Note: the PDK is modified. The flow below ran on IHP SG13G2 with a modified .lib file, in which the cells' delays, pin capacitances and power were randomly rescaled. The results are therefore not those of the original IHP SG13G2. The other PDK files (.lef, .gds, wire RC) are unchanged.

[config.mk]
export PLATFORM = ihp-sg13g2
export DESIGN_NAME = ldpc_iteration_sequencer
export DESIGN_NICKNAME = d
export VERILOG_FILES = /design/src/rtl/ldpc_iteration_sequencer.sv
export SDC_FILE = /design/constraint.sdc
export NUM_CORES = 1
export LEC_CHECK = 0
export ABC_AREA = 1
export BUFFER_PORTS_ARGS = -buffer_cell sg13g2_buf_1
export CAP_MARGIN = 40
export CORE_ASPECT_RATIO = 1.5
export CORE_UTILIZATION = 57
export DETAILED_ROUTE_END_ITERATION = 12
export LIB_FILES = /design/modified/sg13g2_stdcell_typ_1p20V_25C.lib
export PLACE_DENSITY = 0.88
export SETUP_SLACK_MARGIN = 0.05
export SYNTH_ARGS = -nofsm -noshare
export SYNTH_HDL_FRONTEND = slang
export SYNTH_SLANG_ARGS = --single-unit
[constraint.sdc]
create_clock -name i_clock -period 2.1 [get_ports i_clock]
set_clock_uncertainty 0.05 [all_clocks]
set_input_delay 0.105 -clock i_clock [delete_from_list [all_inputs] [get_ports i_clock]]
set_output_delay 0.105 -clock i_clock [all_outputs]
set_load 0.01 [all_outputs]
[src/rtl/ldpc_iteration_sequencer.sv]
// Phase controller for the flooding LDPC decoder: sweeps the C2R and R2C interleaver
// ROMs once per phase, drains the pipeline between phases and stops on parity or limit.
module ldpc_iteration_sequencer #(
   parameter int EXPANSION_FACTOR = 96,
   parameter int NUM_COLS         = 24,
   parameter int NUM_ROWS         = 12,
   parameter int DRAIN_CYCLES     = 4,
   parameter int ITER_W           = 6
) (
   input  logic              i_clock,
   input  logic              i_reset,
   input  logic              i_start,
   input  logic [ITER_W-1:0] i_max_iter,
   input  logic              i_early_term_en,
   input  logic              i_parity_ok,
   input  logic              i_abort,
   output logic              o_ready,
   output logic              o_busy,
   output logic              o_valid_c2r,
   output logic              o_valid_r2c,
   output logic              o_first_iter,
   output logic [ITER_W-1:0] o_iteration,
   output logic              o_done,
   output logic              o_converged,
   output logic              o_aborted
);

   localparam int C2R_LEN  = NUM_COLS * EXPANSION_FACTOR;
   localparam int R2C_LEN  = NUM_ROWS * EXPANSION_FACTOR;
   localparam int PHASE_MAX = (C2R_LEN > R2C_LEN) ? C2R_LEN : R2C_LEN;
   localparam int CNT_W    = $clog2(PHASE_MAX);

   typedef enum logic [2:0] {
      S_IDLE      = 3'd0,
      S_C2R       = 3'd1,
      S_C2R_DRAIN = 3'd2,
      S_R2C       = 3'd3,
      S_R2C_DRAIN = 3'd4,
      S_CHECK     = 3'd5,
      S_DONE      = 3'd6
   } state_t;

   state_t            state_r, state_s;
   logic [CNT_W-1:0]  cnt_r, cnt_s;
   logic [ITER_W-1:0] iter_r, iter_s;
   logic [ITER_W-1:0] max_r, max_s;
   logic              et_r, et_s;
   logic              par_r, par_s;
   logic              first_r, first_s;
   logic              ready_r, ready_s;
   logic              busy_r, busy_s;
   logic              vc2r_r, vc2r_s;
   logic              vr2c_r, vr2c_s;
   logic              done_r, done_s;
   logic              conv_r, conv_s;
   logic              abt_r, abt_s;

   // Next-state and next-output logic; outputs trail the state by one cycle so each
   // phase state of length L produces exactly L valid cycles.
   always_comb begin
      state_s = state_r;
      cnt_s   = cnt_r + CNT_W'(1);
      iter_s  = iter_r;
      max_s   = max_r;
      et_s    = et_r;
      par_s   = par_r;
      first_s = first_r;
      ready_s = (state_r == S_IDLE);
      vc2r_s  = (state_r == S_C2R);
      vr2c_s  = (state_r == S_R2C);
      done_s  = (state_r == S_DONE);
      conv_s  = (state_r == S_DONE) ? par_r : 1'b0;
      abt_s   = 1'b0;
      case (state_r)
         S_IDLE: begin
            cnt_s = {CNT_W{1'b0}};
            if (ready_r && i_start) begin
               max_s   = (i_max_iter == {ITER_W{1'b0}}) ? ITER_W'(1) : i_max_iter;
               et_s    = i_early_term_en;
               par_s   = 1'b0;
               iter_s  = ITER_W'(1);
               first_s = 1'b1;
               ready_s = 1'b0;
               state_s = S_C2R;
            end else begin
               state_s = S_IDLE;
            end
         end
         S_C2R: begin
            if (cnt_r == CNT_W'(C2R_LEN - 1)) begin
               state_s = S_C2R_DRAIN;
               cnt_s   = {CNT_W{1'b0}};
            end else begin
               state_s = S_C2R;
            end
         end
         S_C2R_DRAIN: begin
            if (cnt_r == CNT_W'(DRAIN_CYCLES - 1)) begin
               state_s = S_R2C;
               cnt_s   = {CNT_W{1'b0}};
            end else begin
               state_s = S_C2R_DRAIN;
            end
         end
         S_R2C: begin
            if (cnt_r == CNT_W'(R2C_LEN - 1)) begin
               state_s = S_R2C_DRAIN;
               cnt_s   = {CNT_W{1'b0}};
            end else begin
               state_s = S_R2C;
            end
         end
         S_R2C_DRAIN: begin
            if (cnt_r == CNT_W'(DRAIN_CYCLES - 1)) begin
               state_s = S_CHECK;
               cnt_s   = {CNT_W{1'b0}};
            end else begin
               state_s = S_R2C_DRAIN;
            end
         end
         S_CHECK: begin
            par_s = i_parity_ok;
            cnt_s = {CNT_W{1'b0}};
            if ((et_r && i_parity_ok) || (iter_r == max_r)) begin
               state_s = S_DONE;
            end else begin
               iter_s  = iter_r + ITER_W'(1);
               first_s = 1'b0;
               state_s = S_C2R;
            end
         end
         S_DONE: begin
            cnt_s   = {CNT_W{1'b0}};
            first_s = 1'b0;
            state_s = S_IDLE;
         end
         default: begin
            cnt_s   = {CNT_W{1'b0}};
            state_s = S_IDLE;
         end
      endcase
      // Abort overrides everything, including the CHECK decision.
      if (i_abort && (state_r != S_IDLE)) begin
         state_s = S_IDLE;
         cnt_s   = {CNT_W{1'b0}};
         first_s = 1'b0;
         vc2r_s  = 1'b0;
         vr2c_s  = 1'b0;
         done_s  = 1'b1;
         conv_s  = 1'b0;
         abt_s   = 1'b1;
         ready_s = 1'b0;
      end else begin
         abt_s = 1'b0;
      end
      busy_s = ~ready_s;
   end

   // State, configuration and output registers.
   always_ff @(posedge i_clock) begin
      if (i_reset) begin
         state_r <= S_IDLE;
         cnt_r   <= {CNT_W{1'b0}};
         iter_r  <= {ITER_W{1'b0}};
         max_r   <= {ITER_W{1'b0}};
         et_r    <= 1'b0;
         par_r   <= 1'b0;
         first_r <= 1'b0;
         ready_r <= 1'b1;
         busy_r  <= 1'b0;
         vc2r_r  <= 1'b0;
         vr2c_r  <= 1'b0;
         done_r  <= 1'b0;
         conv_r  <= 1'b0;
         abt_r   <= 1'b0;
      end else begin
         state_r <= state_s;
         cnt_r   <= cnt_s;
         iter_r  <= iter_s;
         max_r   <= max_s;
         et_r    <= et_s;
         par_r   <= par_s;
         first_r <= first_s;
         ready_r <= ready_s;
         busy_r  <= busy_s;
         vc2r_r  <= vc2r_s;
         vr2c_r  <= vr2c_s;
         done_r  <= done_s;
         conv_r  <= conv_s;
         abt_r   <= abt_s;
      end
   end

   assign o_ready      = ready_r;
   assign o_busy       = busy_r;
   assign o_valid_c2r  = vc2r_r;
   assign o_valid_r2c  = vr2c_r;
   assign o_first_iter = first_r;
   assign o_iteration  = iter_r;
   assign o_done       = done_r;
   assign o_converged  = conv_r;
   assign o_aborted    = abt_r;

endmodule

[ihp-sg13g2_excerpts/config.mk]
# Some lines of ihp-sg13g2/config.mk
# The design's config.mk overrides what is set with ?=.
export DONT_USE_CELLS += \
sg13g2_lgcp_1 \
sg13g2_sighold \
sg13g2_slgcp_1 \
sg13g2_dfrbp_2
export MIN_ROUTING_LAYER    ?= Metal2
export MAX_ROUTING_LAYER    ?= Metal5
[ihp-sg13g2_excerpts/tech.lef]
# Some lines of ihp-sg13g2/lef/sg13g2_tech.lef
LAYER Metal1
  TYPE ROUTING ;
  DIRECTION HORIZONTAL ;
  PITCH 0.42 ;
  WIDTH 0.16 ;
END Metal1
LAYER Metal2
  TYPE ROUTING ;
  DIRECTION VERTICAL ;
  PITCH 0.48 ;
  WIDTH 0.20 ;
END Metal2
LAYER Metal3
  TYPE ROUTING ;
  DIRECTION HORIZONTAL ;
  PITCH 0.42 ;
  WIDTH 0.20 ;
END Metal3
LAYER Metal4
  TYPE ROUTING ;
  DIRECTION VERTICAL ;
  PITCH 0.48 ;
  WIDTH 0.20 ;
END Metal4
LAYER Metal5
  TYPE ROUTING ;
  DIRECTION HORIZONTAL ;
  PITCH 0.42 ;
  WIDTH 0.20 ;
END Metal5
# Some lines of ihp-sg13g2/lef/sg13g2_stdcell.lef
SITE CoreSite
  CLASS CORE ;
  SIZE 0.48 BY 3.78 ;
END CoreSite
[ihp-sg13g2_excerpts/setRC.tcl]
# Some lines of ihp-sg13g2/setRC.tcl
# kohm/um and pF/um, for estimates until the routed wires are extracted.
set_layer_rc -layer Metal2 -resistance 2.53519E-03 -capacitance 1.69121E-04
set_layer_rc -layer Metal3 -resistance 1.54329E-03 -capacitance 1.82832E-04
set_layer_rc -layer Metal4 -resistance 6.31424E-04 -capacitance 1.66454E-04
set_layer_rc -layer Metal5 -resistance 6.84051E-04 -capacitance 8.57431E-05
set_wire_rc -signal -resistance 2.07259E-03 -capacitance 1.73072E-04
set_wire_rc -clock -resistance 2.48603E-03 -capacitance 1.44812E-04
[ihp-sg13g2_excerpts/modified/cells.lib]
/* modified .lib: these are not the original PDK's values */
/* An excerpt, not the whole library; the values are the modified ones that the flow read. Cells:
   for some kinds of gate, the type with the most instances after synthesis of the first run. It
   also covers part of the worst setup path after synthesis of the first run. Delay tables are given
   for some arcs of that path, cut to the rows and columns near its slews and loads. The other
   tables are samples, cut to their first index points. Other cells, attributes and tables are
   omitted. */
/* /design/modified/sg13g2_stdcell_typ_1p20V_25C.lib (modified) */
library (sg13g2_stdcell_typ_1p20V_25C) {
  delay_model : table_lookup;
  capacitive_load_unit (1,pf);
  leakage_power_unit : "1pW";
  time_unit : "1ns";
  voltage_unit : "1V";
  input_threshold_pct_fall : 50;
  input_threshold_pct_rise : 50;
  nom_voltage : 1.2;
  output_threshold_pct_fall : 50;
  output_threshold_pct_rise : 50;
  slew_lower_threshold_pct_fall : 20;
  slew_lower_threshold_pct_rise : 20;
  slew_upper_threshold_pct_fall : 80;
  slew_upper_threshold_pct_rise : 80;
  power_lut_template (POWER_7x7ds1) {
    variable_1 : input_transition_time;
    variable_2 : total_output_net_capacitance;
  }
  lu_table_template (TIMING_DELAY_7x7ds1) {
    variable_1 : input_net_transition;
    variable_2 : total_output_net_capacitance;
  }
  power_lut_template (passive_POWER_7x1ds1) {
    variable_1 : input_transition_time;
  }
  cell (sg13g2_a21oi_1) {
    area : 9.072;
    cell_leakage_power : 88.1473;
    pin (Y) {
      direction : "output";
      function : "!((A1*A2)+B1)";
      max_capacitance : 0.3;
      timing () {
        related_pin : "A1";
        timing_sense : negative_unate;
        timing_type : combinational;
        cell_rise (TIMING_DELAY_7x7ds1) {
          index_1 ("0.0186, 0.0966");
          index_2 ("0.001, 0.0234, 0.039");
          values ( \
            "0.050663, 0.192999, 0.290235", \
            "0.0784596, 0.228055, 0.325749" \
          );
        }
      }
      internal_power () {
        related_pin : "B1";
        rise_power (POWER_7x7ds1) {
          index_1 ("0.0186, 0.0966");
          index_2 ("0.001, 0.0234, 0.039");
          values ( \
            "0.00282212, 0.00338519, 0.00333325", \
            "0.00274732, 0.00307201, 0.00313245" \
          );
        }
      }
    }
    pin (A1) {
      direction : "input";
      capacitance : 0.00322489;
    }
    pin (A2) {
      direction : "input";
      capacitance : 0.00326295;
    }
    pin (B1) {
      direction : "input";
      capacitance : 0.00307977;
    }
  }
  cell (sg13g2_and3_1) {
    area : 12.7008;
    cell_leakage_power : 165.728;
    pin (X) {
      direction : "output";
      function : "(A*B*C)";
      max_capacitance : 0.3;
      timing () {
        related_pin : "C";
        timing_sense : positive_unate;
        timing_type : combinational;
        cell_rise (TIMING_DELAY_7x7ds1) {
          index_1 ("0.0186, 0.0966");
          index_2 ("0.001, 0.0234, 0.039");
          values ( \
            "0.112233, 0.194373, 0.242449", \
            "0.14388, 0.226732, 0.274701" \
          );
        }
      }
    }
    pin (A) {
      direction : "input";
      capacitance : 0.00213;
    }
    pin (B) {
      direction : "input";
      capacitance : 0.0021121;
    }
    pin (C) {
      direction : "input";
      capacitance : 0.00211888;
    }
  }
  cell (sg13g2_buf_1) {
    area : 7.2576;
    cell_leakage_power : 142.309;
    pin (X) {
      direction : "output";
      function : "A";
      max_capacitance : 0.3;
      timing () {
        related_pin : "A";
        timing_sense : positive_unate;
        timing_type : combinational;
        cell_rise (TIMING_DELAY_7x7ds1) {
          index_1 ("0.0186, 0.0966");
          index_2 ("0.001, 0.0234");
          values ( \
            "0.0506949, 0.117621", \
            "0.0846338, 0.152213" \
          );
        }
      }
    }
    pin (A) {
      direction : "input";
      capacitance : 0.00230866;
    }
  }
  cell (sg13g2_dfrbpq_1) {
    area : 48.9888;
    cell_leakage_power : 433.939;
    pin (Q) {
      direction : "output";
      function : "IQ";
      max_capacitance : 0.3;
      timing () {
        related_pin : "CLK";
        timing_sense : non_unate;
        timing_type : rising_edge;
        cell_fall (TIMING_DELAY_7x7ds1) {
          index_1 ("0.0186, 0.0966");
          index_2 ("0.0234, 0.039");
          values ( \
            "0.257215, 0.299789", \
            "0.303629, 0.346372" \
          );
        }
      }
    }
    pin (CLK) {
      direction : "input";
      capacitance : 0.00310204;
      internal_power () {
        rise_power (passive_POWER_7x1ds1) {
          index_1 ("0.0186, 0.0966");
          values ( \
            "0.0104945, 0.0101275" \
          );
        }
      }
    }
    pin (D) {
      direction : "input";
      capacitance : 0.00158997;
    }
    pin (RESET_B) {
      direction : "input";
      capacitance : 0.00569706;
    }
    ff (IQ,IQN) {
      clear : "RESET_B'";
      clocked_on : "CLK";
      next_state : "D";
    }
  }
  cell (sg13g2_inv_1) {
    area : 5.4432;
    cell_leakage_power : 102.065;
    pin (Y) {
      direction : "output";
      function : "!(A)";
      max_capacitance : 0.3;
    }
    pin (A) {
      direction : "input";
      capacitance : 0.00278143;
    }
  }
  cell (sg13g2_inv_2) {
    area : 7.2576;
    pin (Y) {
      direction : "output";
      function : "!(A)";
      max_capacitance : 0.6;
      timing () {
        related_pin : "A";
        timing_sense : negative_unate;
        timing_type : combinational;
        cell_rise (TIMING_DELAY_7x7ds1) {
          index_1 ("0.174, 0.3294");
          index_2 ("0.001, 0.0468");
          values ( \
            "0.0648826, 0.251365", \
            "0.0792447, 0.332977" \
          );
        }
      }
    }
    pin (A) {
      direction : "input";
      capacitance : 0.00550463;
    }
  }
  cell (sg13g2_nand2_1) {
    area : 7.2576;
    cell_leakage_power : 84.4954;
    pin (Y) {
      direction : "output";
      function : "!(A*B)";
      max_capacitance : 0.3;
      timing () {
        related_pin : "A";
        timing_sense : negative_unate;
        timing_type : combinational;
        cell_rise (TIMING_DELAY_7x7ds1) {
          index_1 ("0.0186, 0.0966, 0.174");
          index_2 ("0.001, 0.0234");
          values ( \
            "0.0374847, 0.143319", \
            "0.0721142, 0.213696", \
            "0.0893958, 0.269458" \
          );
        }
      }
    }
    pin (A) {
      direction : "input";
      capacitance : 0.00305909;
    }
    pin (B) {
      direction : "input";
      capacitance : 0.00315681;
    }
  }
  cell (sg13g2_nand3_1) {
    area : 9.072;
    pin (Y) {
      direction : "output";
      function : "!(A*B*C)";
      max_capacitance : 0.3;
      timing () {
        related_pin : "A";
        timing_sense : negative_unate;
        timing_type : combinational;
        cell_fall (TIMING_DELAY_7x7ds1) {
          index_1 ("0.0186, 0.0966, 0.174");
          index_2 ("0.001, 0.0234, 0.039");
          values ( \
            "0.0724838, 0.297401, 0.450955", \
            "0.114544, 0.358184, 0.512612", \
            "0.141295, 0.416343, 0.573827" \
          );
        }
      }
    }
    pin (A) {
      direction : "input";
      capacitance : 0.00305256;
    }
    pin (B) {
      direction : "input";
      capacitance : 0.00319006;
    }
    pin (C) {
      direction : "input";
      capacitance : 0.00315792;
    }
  }
  cell (sg13g2_nor2_1) {
    area : 7.2576;
    cell_leakage_power : 75.4604;
    pin (Y) {
      direction : "output";
      function : "!(A+B)";
      max_capacitance : 0.3;
    }
    pin (A) {
      direction : "input";
      capacitance : 0.00282783;
    }
    pin (B) {
      direction : "input";
      capacitance : 0.00271473;
    }
  }
  cell (sg13g2_nor2_2) {
    area : 10.8864;
    pin (Y) {
      direction : "output";
      function : "!(A+B)";
      max_capacitance : 0.3;
      timing () {
        related_pin : "B";
        timing_sense : negative_unate;
        timing_type : combinational;
        cell_fall (TIMING_DELAY_7x7ds1) {
          index_1 ("0.174, 0.3294, 0.6408");
          index_2 ("0.001, 0.0234");
          values ( \
            "0.0869614, 0.202027", \
            "0.108435, 0.269134", \
            "0.135627, 0.362563" \
          );
        }
      }
    }
    pin (A) {
      direction : "input";
      capacitance : 0.00539709;
    }
    pin (B) {
      direction : "input";
      capacitance : 0.00521202;
    }
  }
  cell (sg13g2_o21ai_1) {
    area : 9.072;
    cell_leakage_power : 125.374;
    pin (Y) {
      direction : "output";
      function : "!((A1+A2)*B1)";
      max_capacitance : 0.3;
      timing () {
        related_pin : "A1";
        timing_sense : negative_unate;
        timing_type : combinational;
        cell_rise (TIMING_DELAY_7x7ds1) {
          index_1 ("0.0966, 0.174, 0.3294");
          index_2 ("0.001, 0.0234, 0.039");
          values ( \
            "0.0896274, 0.24067, 0.341852", \
            "0.107051, 0.266739, 0.368291", \
            "0.131769, 0.31445, 0.420266" \
          );
        }
      }
      internal_power () {
        related_pin : "B1";
        rise_power (POWER_7x7ds1) {
          index_1 ("0.0186, 0.0966, 0.174");
          index_2 ("0.001, 0.0234, 0.039");
          values ( \
            "0.00139817, 0.00182217, 0.00181587", \
            "0.00127155, 0.00162731, 0.00165948", \
            "0.00139397, 0.00150788, 0.00162045" \
          );
        }
      }
    }
    pin (A1) {
      direction : "input";
      capacitance : 0.00354013;
    }
    pin (A2) {
      direction : "input";
      capacitance : 0.00350763;
    }
    pin (B1) {
      direction : "input";
      capacitance : 0.00337011;
    }
  }
  cell (sg13g2_or4_1) {
    area : 14.5152;
    cell_leakage_power : 163.824;
    pin (X) {
      direction : "output";
      function : "(A+B+C+D)";
      max_capacitance : 0.3;
      timing () {
        related_pin : "A";
        timing_sense : positive_unate;
        timing_type : combinational;
        cell_rise (TIMING_DELAY_7x7ds1) {
          index_1 ("0.0186, 0.0966, 0.174");
          index_2 ("0.001, 0.0234, 0.039");
          values ( \
            "0.119564, 0.242828, 0.321036", \
            "0.195815, 0.318809, 0.397043", \
            "0.248506, 0.373686, 0.451635" \
          );
        }
      }
    }
    pin (A) {
      direction : "input";
      capacitance : 0.00282076;
    }
    pin (B) {
      direction : "input";
      capacitance : 0.00272189;
    }
    pin (C) {
      direction : "input";
      capacitance : 0.00268619;
    }
    pin (D) {
      direction : "input";
      capacitance : 0.0025967;
    }
  }
  cell (sg13g2_tiehi) {
    area : 7.2576;
    cell_leakage_power : 64.4534;
    pin (L_HI) {
      direction : "output";
      function : "1";
    }
  }
  cell (sg13g2_xnor2_1) {
    area : 14.5152;
    cell_leakage_power : 157.761;
    pin (Y) {
      direction : "output";
      function : "!(A^B)";
      max_capacitance : 0.3;
      timing () {
        related_pin : "A";
        timing_sense : non_unate;
        timing_type : combinational;
        cell_rise (TIMING_DELAY_7x7ds1) {
          index_1 ("0.0186, 0.0966");
          index_2 ("0.001, 0.0234");
          values ( \
            "0.0718029, 0.246068", \
            "0.108158, 0.28853" \
          );
        }
      }
    }
    pin (A) {
      direction : "input";
      capacitance : 0.00663371;
    }
    pin (B) {
      direction : "input";
      capacitance : 0.00600421;
    }
  }
}
The following results are with the modified .lib, not the original.
Use of the excerpt's cells after synthesis of the first run
Cells by type: dfrbpq_1 (count 37, area of all instances 1812.6 um^2); inv_1 (count 30, area of all instances 163.3 um^2); o21ai_1 (count 24, area of all instances 217.7 um^2); nor2_1 (count 24, area of all instances 174.2 um^2); a21oi_1 (count 23, area of all instances 208.7 um^2); nand2_1 (count 15, area of all instances 108.9 um^2); nand3_1 (count 10, area of all instances 90.7 um^2); and3_1 (count 6, area of all instances 76.2 um^2); xnor2_1 (count 5, area of all instances 72.6 um^2); nor2_2 (count 3, area of all instances 32.7 um^2); buf_1 (count 2, area of all instances 14.5 um^2); or4_1 (count 1, area of all instances 14.5 um^2); inv_2 (count 1, area of all instances 7.3 um^2); tiehi (count 1, area of all instances 7.3 um^2); types not in the excerpt (15) (count 28, area of all instances 308.4 um^2); all cells (count 210, area of all instances 3309.4 um^2).

Worst setup path after synthesis of the first run, arc by arc
Ideal clock, no wire load.

Path kind: reg-to-reg. Clock arrival at the launching flip-flop: 0.0000 ns.

Arc by arc: dfrbpq_1 (pins CLK->Q, edges rise->fall, slew at the input 0.0000 ns, load 0.0333 pF, cell delay 0.2730 ns, output arrival 0.2730 ns); inv_8 (pins A->Y, edges fall->rise, slew at the input 0.1329 ns, load 0.0143 pF, cell delay 0.0643 ns, output arrival 0.3374 ns); nand3_1 (pins A->Y, edges rise->fall, slew at the input 0.0528 ns, load 0.0120 pF, cell delay 0.2051 ns, output arrival 0.5425 ns); inv_2 (pins A->Y, edges fall->rise, slew at the input 0.2109 ns, load 0.0152 pF, cell delay 0.1310 ns, output arrival 0.6735 ns); nand3_1 (pins A->Y, edges rise->fall, slew at the input 0.1088 ns, load 0.0034 pF, cell delay 0.1459 ns, output arrival 0.8194 ns); o21ai_1 (pins A1->Y, edges fall->rise, slew at the input 0.1129 ns, load 0.0168 pF, cell delay 0.2012 ns, output arrival 1.0206 ns); nor2_2 (pins B->Y, edges rise->fall, slew at the input 0.1916 ns, load 0.0226 pF, cell delay 0.2056 ns, output arrival 1.2261 ns); nand2_1 (pins A->Y, edges fall->rise, slew at the input 0.1412 ns, load 0.0055 pF, cell delay 0.1148 ns, output arrival 1.3409 ns); and3_1 (pins C->X, edges rise->rise, slew at the input 0.0914 ns, load 0.0016 pF, cell delay 0.1439 ns, output arrival 1.4848 ns).

Data arrival time: 1.4848 ns. Data required time: 1.9022 ns. Slack: 0.4174 ns.

The following results are with the modified .lib, not the original.
==> flow_summary.json, run 1 <==
{
  "fin_area_um2": 3943,
  "cp_max_fo": 5,
  "multi_input_comb_area_um2": 1276,
  "die_h_um": 128.3,
  "nets": 300,
  "endpoint_kind": "register",
  "drv_fanout": 0,
  "drtPass1Iterations": 4,
  "cp-start-kind": "register",
  "synthCells": 210,
  "setup_tns_ns": 0,
  "cpMaxStageDelayCell": "dfrbpq_1",
  "wl_per_cell_um": 18.48,
  "cts-resized-gates": 0,
  "cts_num_sinks": 37,
  "fp-row-count": 24,
  "cts_root_buffer": "buf_4",
  "critPathMaxStageDelay_ns": 0.27,
  "post-place-ws_ns": 0.3102,
  "required_ns": 2.12,
  "clockBufferDepth": 2,
  "core_um2": 5617,
  "dp_hpwl_mm": 4.355,
  "worst_pin_slew_ns": 0.4065,
  "slew_viol_final": 0,
  "drc_errors": 0,
  "worstSkewPairLatency_ns": 0.23,
  "wl_metal3_mm": 1.857,
  "placed_area_um2": 3796,
  "drtIter0Drc": 130,
  "cts_tree": "built",
  "fillers": 271,
  "ys_types": 29,
  "cellLeakagePower_nw": 130.4,
  "dieArea_um2": 12480,
  "rsz0062_at_grt": "no",
  "min_path_type": "in -> reg",
  "avgSynthCellArea_um2": 15.76,
  "grt_pass1_wl_mm": 8.776,
  "synth_seq_cells": 37,
  "final_layout_size_suffix_gt1_share_pct": 6.574,
  "outcome": "complete, no violations",
  "drtAntennaViolNets": 0,
  "seqCellArea_um2": 1813,
  "layout_min_cycle_time_ns": 1.844,
  "num_vias": 1549,
  "grt_usage_pct": 6.636,
  "tap_cells": 0,
  "numPortBuffers": 25,
  "num_antenna_cells": 0,
  "grt_overflow": 0,
  "setup_viol": 0,
  "antenna_found_initial": 0,
  "slew_headroom_pct": 83.79,
  "cts_made_buffers": 9,
  "gp_congestion": 0.4464,
  "via_per_inst": 5.360,
  "crit_path_frequent_cell": "o21ai_1",
  "crit_arrival_ns": 1.86,
  "cellPowerDensity_nw_per_um2": 342.4,
  "htree_levels": 3,
  "max_freq_ghz": 0.5423,
  "synthesis.area_um2": 3309,
  "path_cells": "inv_1 -> nand2_1 -> o21ai_1 -> nor2_1 -> nand3_1 -> o21ai_1 -> nor2_2 -> inv_4 -> o21ai_1 -> o21ai_1",
  "metal4WireLength_um": 258,
  "route.layer.metal2.wl_mm": 3.225,
  "syn2layout_area_growth_pct": 19.13,
  "yosysWarningCount": 1,
  "max-vdd-ir-drop_v": 0.002419,
  "grt_max_degree": 9,
  "routed_wirelength_mm": 5.340,
  "max-cap-violations": 0,
  "cts_setup_buffers": 0,
  "first_global_vias": 1470,
  "fp.dieW_um": 97.22,
  "clkTransAtPathRegs_ns": 0.04,
  "io_pins": 26,
  "layout_setup_ws_ns": 0.2560,
  "synth-seq-area-share_pct": 54.77,
  "fin_crit_sh_pct": 87.81,
  "postCtsHoldBufs": 0,
  "finalHoldViolCount": 0,
  "start_util_pct": 58.91,
  "worst-setup-path-type": "reg -> reg"
}
[kinds of logic after synthesis]
family	share of synthesized area, %
AOI/OAI and AO/OA	14.42
xor gates and xnor gates	2.632
buffers and inverters	6.469
DFF	54.77
other	0.2193
and+or+nand+nor	21.49
[layout make-up]
| class | instances | area share (%) |
|---|---|---|
| clock inverters | 3 | 0.4142 |
| tie cells | 37 | 6.811 |
| repair buffers | 33 | 6.075 |
| inverters | 33 | 5.062 |
| multi-input cells | 137 | 32.35 |
| flip-flops and latches | 37 | 45.97 |
| clock buffers | 9 | 3.313 |
[per-layer routing]
layer   part of all wire (%)  global-route usage (%)  vias to the layer above
Metal4                   4.8                  0.2025                        0
Metal3                    35                   8.252                       54
Metal2                    60                   19.77                      648
Metal1                     -                       -                      847
Metal5                     0                       0                        -
[cells in the final DEF (no fill, tap or decap), drive strengths merged]
cell type	count
a22oi	1
xor2	1
nand2	18
o21ai	24
nor2b	3
tiehi	37
nand3b	1
nand3	10
nand2b	1
and2	2
nor3	6
nor4	3
or4	1
and4	1
a21oi	24
nor2	27
or3	1
xnor2	5
buf	42
and3	6
a21o	2
dfrbpq	37
inv	36
[worst paths after layout]
check	from	to	slack (ns)	cells after the start
min	i_max_iter[4]	max_r[4]	0.04	3
max	o_iteration[0]	o_iteration[5]	0.26	10
min reg2reg	cnt_r[11]	cnt_r[11]	0.32	2
max reg2reg	o_iteration[0]	o_iteration[5]	0.26	10
[sequential cells by signal, summed over array words and instances, names as in the netlist, 3 cells and up]
signal	flops
max_r	6
state_r	3
o_iteration	6
cnt_r	12
[metrics by stage]
stage	power, mW	cells	hold slack (ns)	util, %
floorplan	1.019	246	0.1181	-
global route	1.402	289	0.03955	70.19
finish	1.350	289	0.04376	70.19
CTS	1.359	289	0.03967	70.19
detailed placement	1.051	277	0.2840	67.57
global placement	1.047	277	0.2651	67.57
[Yosys cell counts (all sizes together)]
cell type / number / area [um^2]
a21o: 2 / 25.40
a21oi: 24 / 223.2
a22oi: 1 / 10.85
and2: 2 / 18.14
and3: 6 / 76.20
and4: 1 / 14.52
buf: 2 / 14.52
dfrbpq: 37 / 1813
inv: 33 / 199.6
nand2: 18 / 141.5
nand2b: 1 / 9.072
nand3: 10 / 90.72
nand3b: 1 / 12.70
nor2: 27 / 206.8
nor2b: 3 / 27.22
nor3: 6 / 54.43
nor4: 3 / 32.66
o21ai: 24 / 217.7
or3: 1 / 12.70
or4: 1 / 14.52
tiehi: 1 / 7.258
xnor2: 5 / 72.58
xor2: 1 / 14.52
[report_power, final]
group | internal (mW) | switching, mW
clock | 0.147 | 0.161
sequential | 0.935 | 0.0105
combinational | 0.0313 | 0.0647
[worst max-delay path: cells and delay by family (launching register included)]
kind | cells | cell delay (ns)
AO/OA/AOI/OAI | 4 | 0.43
buffers and inverters | 2 | 0.26
AND/OR/NAND/NOR | 4 | 0.66
flip-flops | 1 | 0.27
Power figures use the tool's default switching activity.
==> run 2, diff against run 1 <==
--- a/config.mk
+++ b/config.mk
@@ -6,13 +6,14 @@
 export NUM_CORES = 1
 export LEC_CHECK = 0
 export ABC_AREA = 1
-export BUFFER_PORTS_ARGS = -buffer_cell sg13g2_buf_1
 export CAP_MARGIN = 40
 export CORE_ASPECT_RATIO = 1.5
-export CORE_UTILIZATION = 57
+export CORE_UTILIZATION = 51
 export DETAILED_ROUTE_END_ITERATION = 12
+export DONT_BUFFER_PORTS = 1
 export LIB_FILES = /design/modified/sg13g2_stdcell_typ_1p20V_25C.lib
-export PLACE_DENSITY = 0.88
+export PLACE_DENSITY = 0.76
+export RECOVER_POWER = 100
 export SETUP_SLACK_MARGIN = 0.05
 export SYNTH_ARGS = -nofsm -noshare
 export SYNTH_HDL_FRONTEND = slang
The following results are with the modified .lib, not the original.
==> run 2 against run 1 <==
Effect of this change:
- sequential share of layout area grew 0.88 points
- hold slack got worse by 0.0028 ns
- first-iteration DRC count down 38%
- fmax fell by 2.7%
- count of clock-buffer cells in the layout unchanged
- register-to-register slack worse by 0.05 ns
- routed wire length is 2.3% lower
- via count down 3.9%
- sequential power about the same
- largest cell class unchanged
- largest power group unchanged
- highest routed layer unchanged
==> flow_summary.json, run 2 (same netlist as run 1, synthesis figures left out) <==
{
  "outcome": "complete, no violations",
  "cts_made_buffers": 9,
  "r2r_end": "o_iteration[1]",
  "layout_setup_ws_ns": 0.2049,
  "grt_overflow": 0,
  "slew_headroom_pct": 80.61,
  "largest_register_ffs": 12,
  "min_path_type": "in -> reg",
  "hold_end": "o_aborted",
  "max-vdd-ir-drop_v": 0.002780,
  "cts_root_buffer": "buf_4",
  "max_freq_ghz": 0.5277,
  "drtIter0Drc": 80,
  "drc_errors": 0,
  "cts_tree": "built",
  "dp_hpwl_mm": 4.077,
  "setup.reg_to_reg.worst_slack_ns": 0.20,
  "grt_usage_pct": 5.810,
  "dp.cells": 251,
  "drtPass1Iterations": 4,
  "holdWs_ns": 0.04094,
  "fillers": 343,
  "cp-start-kind": "register",
  "cp_max_fo": 6,
  "routed_wirelength_mm": 5.215,
  "via_per_inst": 5.491,
  "slew_viol_final": 0,
  "setup_viol": 0,
  "rsz0062_at_grt": "no",
  "core_um2": 6169,
  "io_pins": 26,
  "fp.dieW_um": 100.8,
  "drtAntennaViolNets": 0,
  "min_path_cells": 2,
  "cellPowerDensity_nw_per_um2": 347.5,
  "wl_per_cell_um": 19.24,
  "worst-setup-path-type": "reg -> reg",
  "fin_crit_sh_pct": 90.24,
  "antenna_found_initial": 0,
  "first_global_vias": 1438,
  "worst_pin_slew_ns": 0.4861,
  "clockBufferDepth": 2,
  "numPortBuffers": 0,
  "power_mw": 1.344,
  "finalNonFillerCells": 271,
  "max-cap-violations": 0,
  "die_h_um": 133.7,
  "metal4WireLength_um": 232,
  "layout_min_cycle_time_ns": 1.895,
  "cts_num_sinks": 37,
  "final_cell_mix": "dfrbpq_1, tiehi, inv_1",
  "htree_levels": 3,
  "crit_arrival_ns": 1.93,
  "gp_congestion": 0.4476,
  "final_layout_size_suffix_gt1_share_pct": 5.535,
  "cellLeakagePower_nw": 168.6,
  "clkTransAtPathRegs_ns": 0.05,
  "regMostFlops": "cnt_r",
  "wl_metal3_mm": 1.999,
  "endpoint_kind": "register",
  "num_vias": 1488,
  "required_ns": 2.14,
  "route.layer.metal2.wl_mm": 2.983,
  "num_antenna_cells": 0,
  "fp-row-count": 25,
  "tap_cells": 0,
  "grt_max_degree": 9,
  "grt_pass1_wl_mm": 8.294,
  "rr_startpoint": "state_r[2]",
  "post-place-ws_ns": 0.2480,
  "hp-start": "i_abort",
  "start_util_pct": 53.65,
  "nets": 282,
  "finalHoldViolCount": 0,
  "setup_tns_ns": 0,
  "drv_fanout": 0,
  "worstSkewPairLatency_ns": 0.23,
  "dieArea_um2": 13470,
  "cts_setup_buffers": 0,
  "rr_worst_depth": 7,
  "syn2layout_area_growth_pct": 16.89
}
[run 2: changes by cell type in the layout (fill, tap and decap cells not counted), sizes merged]
| cell | previous run | this run |
|---|---|---|
| dlygate4sd3 | 0 | 8 |
| buf | 42 | 16 |
[run 2: area by class of cell]
class | count | area (um^2) | area share (%)
Inverter | 33 | 199.6 | 5.159
Tie cell | 37 | 268.5 | 6.942
Clock inverter | 3 | 16.33 | 0.4221
Multi-Input combinational cell | 137 | 1259 | 32.55
Timing Repair Buffer | 15 | 181.4 | 4.690
Sequential cell | 37 | 1813 | 46.86
Clock buffer | 9 | 130.6 | 3.377
[run 2: worst max-delay path by stage]
stage                   start             end  slack, ns  cells after the start
2_1_floorplan      state_r[1]  o_iteration[1]       0.42                      8
3_3_place_gp   o_iteration[0]  o_iteration[5]       0.31                      7
3_5_place_dp   o_iteration[0]  o_iteration[5]       0.25                      7
4_1_cts        o_iteration[0]  o_iteration[5]       0.23                      7
5_1_grt            state_r[2]  o_iteration[2]       0.04                      7
6_report           state_r[2]  o_iteration[1]       0.20                      7
[run 2: what timing repair did]
| action | CTS | global route |
|---|---|---|
| endpoints found under the hold margin | 11 | 0 |
| hold buffers | 8 | 0 |
| setup endpoints to repair | 0 | 1 |
| resized for setup | 0 | 0 |
[run 2: worst max-delay path, cell delays in order, from the launching register on]
cell and delay [ns]:
dfrbpq_1 0.28, nor2_2 0.18, nand2_1 0.22, nor2_2 0.18
nor2_1 0.16, nor2_2 0.30, nand2_1 0.23, and3_1 0.15
[run 2: power by group]
group          switching (mW)  total [mW]  internal, mW
combinational          0.0552      0.0865        0.0313
clock                   0.162       0.309         0.147
sequential             0.0140       0.949         0.935
total                   0.231        1.34          1.11
[run 2: per-stage QoR]
step | cell area [um^2] | utilization (%)
finish | 3868 | 62.71
detailed placement | 3607 | 58.47
CTS | 3885 | 62.97
global placement | 3607 | 58.47
floorplan | 3571 | -
global route | 3868 | 62.71
[run 2: per-layer routing]
| layer | vias up | share of wire [%] | global-route usage (%) |
|---|---|---|---|
| Metal5 | - | 0 | 0 |
| Metal4 | 0 | 4.4 | 0.4234 |
| Metal2 | 637 | 57 | 15.35 |
| Metal1 | 808 | - | - |
| Metal3 | 43 | 38 | 8.201 |
==> run 3, diff against run 2 <==
==> constraint.sdc (replaced) <==
create_clock -name i_clock -period 2.3 [get_ports i_clock]
set_clock_uncertainty 0.05 [all_clocks]
set_input_delay 0.115 -clock i_clock [delete_from_list [all_inputs] [get_ports i_clock]]
set_output_delay 0.115 -clock i_clock [all_outputs]
set_load 0.01 [all_outputs]
The following results are with the modified .lib, not the original.
==> run 3 against run 2 <==
Effect of this change:
- non-clock buffer count is the same
- hold slack lost 0.031 ns
- sequential power shrank 8.6%
- routed wire length shrank 2.9%
- die area is the same
- setup slack gained 0.14 ns
- clock power shrank 9.4%
- via count shrank 1.5%
- highest routed layer unchanged
- largest power group unchanged
==> flow_summary.json, run 3 (same netlist as run 1, synthesis figures left out) <==
{
  "finalNonFillerCells": 271,
  "cts_made_buffers": 9,
  "start_util_pct": 53.65,
  "cts_root_buffer": "buf_4",
  "die_h_um": 133.7,
  "final_layout_size_suffix_gt1_share_pct": 5.535,
  "tap_cells": 0,
  "clockBufferDepth": 2,
  "grt_max_degree": 9,
  "dp_hpwl_mm": 3.952,
  "drc_errors": 0,
  "htree_levels": 3,
  "cts_num_sinks": 37,
  "metal4WireLength_um": 235,
  "num_vias": 1465,
  "max-cap-violations": 0,
  "drtAntennaViolNets": 0,
  "layout_min_cycle_time_ns": 1.956,
  "route.layer.metal2.wl_mm": 2.992,
  "via_per_inst": 5.406,
  "numPortBuffers": 0,
  "setup_tns_ns": 0,
  "worst-setup-path-type": "reg -> reg",
  "worst_pin_slew_ns": 0.3653,
  "core_um2": 6169,
  "drv_fanout": 0,
  "num_antenna_cells": 0,
  "slew_headroom_pct": 85.43,
  "cp-start-kind": "register",
  "min_path_type": "in -> reg",
  "regMostFlops": "cnt_r",
  "p_sw_share_pct": 17.07,
  "grt_usage_pct": 5.573,
  "worstSkewPairLatency_ns": 0.23,
  "drtIter0Drc": 55,
  "wl_per_cell_um": 18.68,
  "clkTransAtPathRegs_ns": 0.04,
  "cts_tree": "built",
  "nets": 282,
  "grt_pass1_wl_mm": 8.028,
  "gp_congestion": 0.4484,
  "max_freq_ghz": 0.5113,
  "dp.cells": 248,
  "first_global_vias": 1446,
  "seqPwrFrac_pct": 70.7,
  "fp-row-count": 25,
  "crit_arrival_ns": 1.97,
  "fin_crit_sh_pct": 85.03,
  "finalHoldViolCount": 0,
  "antenna_found_initial": 0,
  "comb_power_share_pct": 6.5,
  "syn2layout_area_growth_pct": 16.72,
  "pwr-share-clk_pct": 22.9,
  "p_int_mw": 1.017,
  "final_cell_mix": "dfrbpq_1, tiehi, inv_1",
  "drtPass1Iterations": 4,
  "max-vdd-ir-drop_v": 0.004321,
  "largest_register_ffs": 12,
  "setup_viol": 0,
  "wl_metal3_mm": 1.833,
  "endpoint_kind": "register",
  "grt_overflow": 0,
  "cellPowerDensity_nw_per_um2": 317.4,
  "io_pins": 26,
  "rsz0062_at_grt": "no",
  "required_ns": 2.32,
  "slew_viol_final": 0,
  "cellLeakagePower_nw": 173.4,
  "fp.dieW_um": 100.8,
  "outcome": "complete, no violations",
  "cp_max_fo": 7,
  "dieArea_um2": 13470,
  "routed_wirelength_mm": 5.062,
  "power_switching_uw": 209.3
}
## run 3: worst paths after layout
check,endpoint,cells past startpoint,start,slack [ns]
max,cnt_r[10],9,state_r[2],0.34
max reg2reg,cnt_r[10],9,state_r[2],0.34
min,max_r[2],2,i_max_iter[2],0.01
min reg2reg,cnt_r[11],2,cnt_r[11],0.32
## run 3: final cells by class
cell class                      count  area [um^2]
Clock buffer                        9        130.6
Inverter                           33        199.6
Multi-Input combinational cell    137         1256
Tie cell                           37        268.5
Timing Repair Buffer               15        179.6
Fill cell                         323         2306
Sequential cell                    37         1813
Clock inverter                      3        16.33
## run 3: routing by layer
layer   up-vias  share of wire (%)  GRT usage [%]
Metal2      620                 59          15.31
Metal5        -                  0              0
Metal3       36                 36          7.410
Metal4        0                4.6         0.3881
Metal1      809                  -              -
## run 3: what timing repair did
item                                    in CTS  in global routing
endpoints found under the setup margin       0                  7
setup buffers                                0                  4
hold buffers                                 7                  0
endpoints found under the hold margin       10                  0
gates resized for setup                      0                  0
## run 3: worst max-delay path, stage by stage (launching register included)
cell and delay [ns]:
dfrbpq_1 0.27, nor2_1 0.19, nand2_1 0.22, nand2_1 0.20
nand2_2 0.24, a21oi_1 0.15, buf_1 0.19, o21ai_1 0.11
a21o_1 0.14, a21oi_1 0.06
## run 3: power by group through the flow
| stage | registers (mW) | logic, mW | clock network [mW] |
|---|---|---|---|
| floorplan | 0.874 | 0.0567 | 0 |
| global placement | 0.877 | 0.0691 | 0 |
| detailed placement | 0.877 | 0.0710 | 0 |
| CTS | 0.867 | 0.0787 | 0.292 |
| global route | 0.867 | 0.0903 | 0.315 |
| finish | 0.867 | 0.0792 | 0.280 |
## run 3: stage by stage
step / hold WS, ns / instance area [um^2] / total power [mW] / setup WS [ns] / util, %
finish: 0.01026 / 3863 / 1.226 / 0.3443 / 62.62
global route: 0.03097 / 3863 / 1.273 / 0.1412 / 62.62
CTS: 0.008762 / 3847 / 1.238 / 0.1744 / 62.35
detailed placement: 0.1334 / 3585 / 0.9483 / 0.1923 / 58.12
global placement: 0.1323 / 3585 / 0.9460 / 0.2249 / 58.12
floorplan: 0.1281 / 3571 / 0.9306 / 0.6174 / -
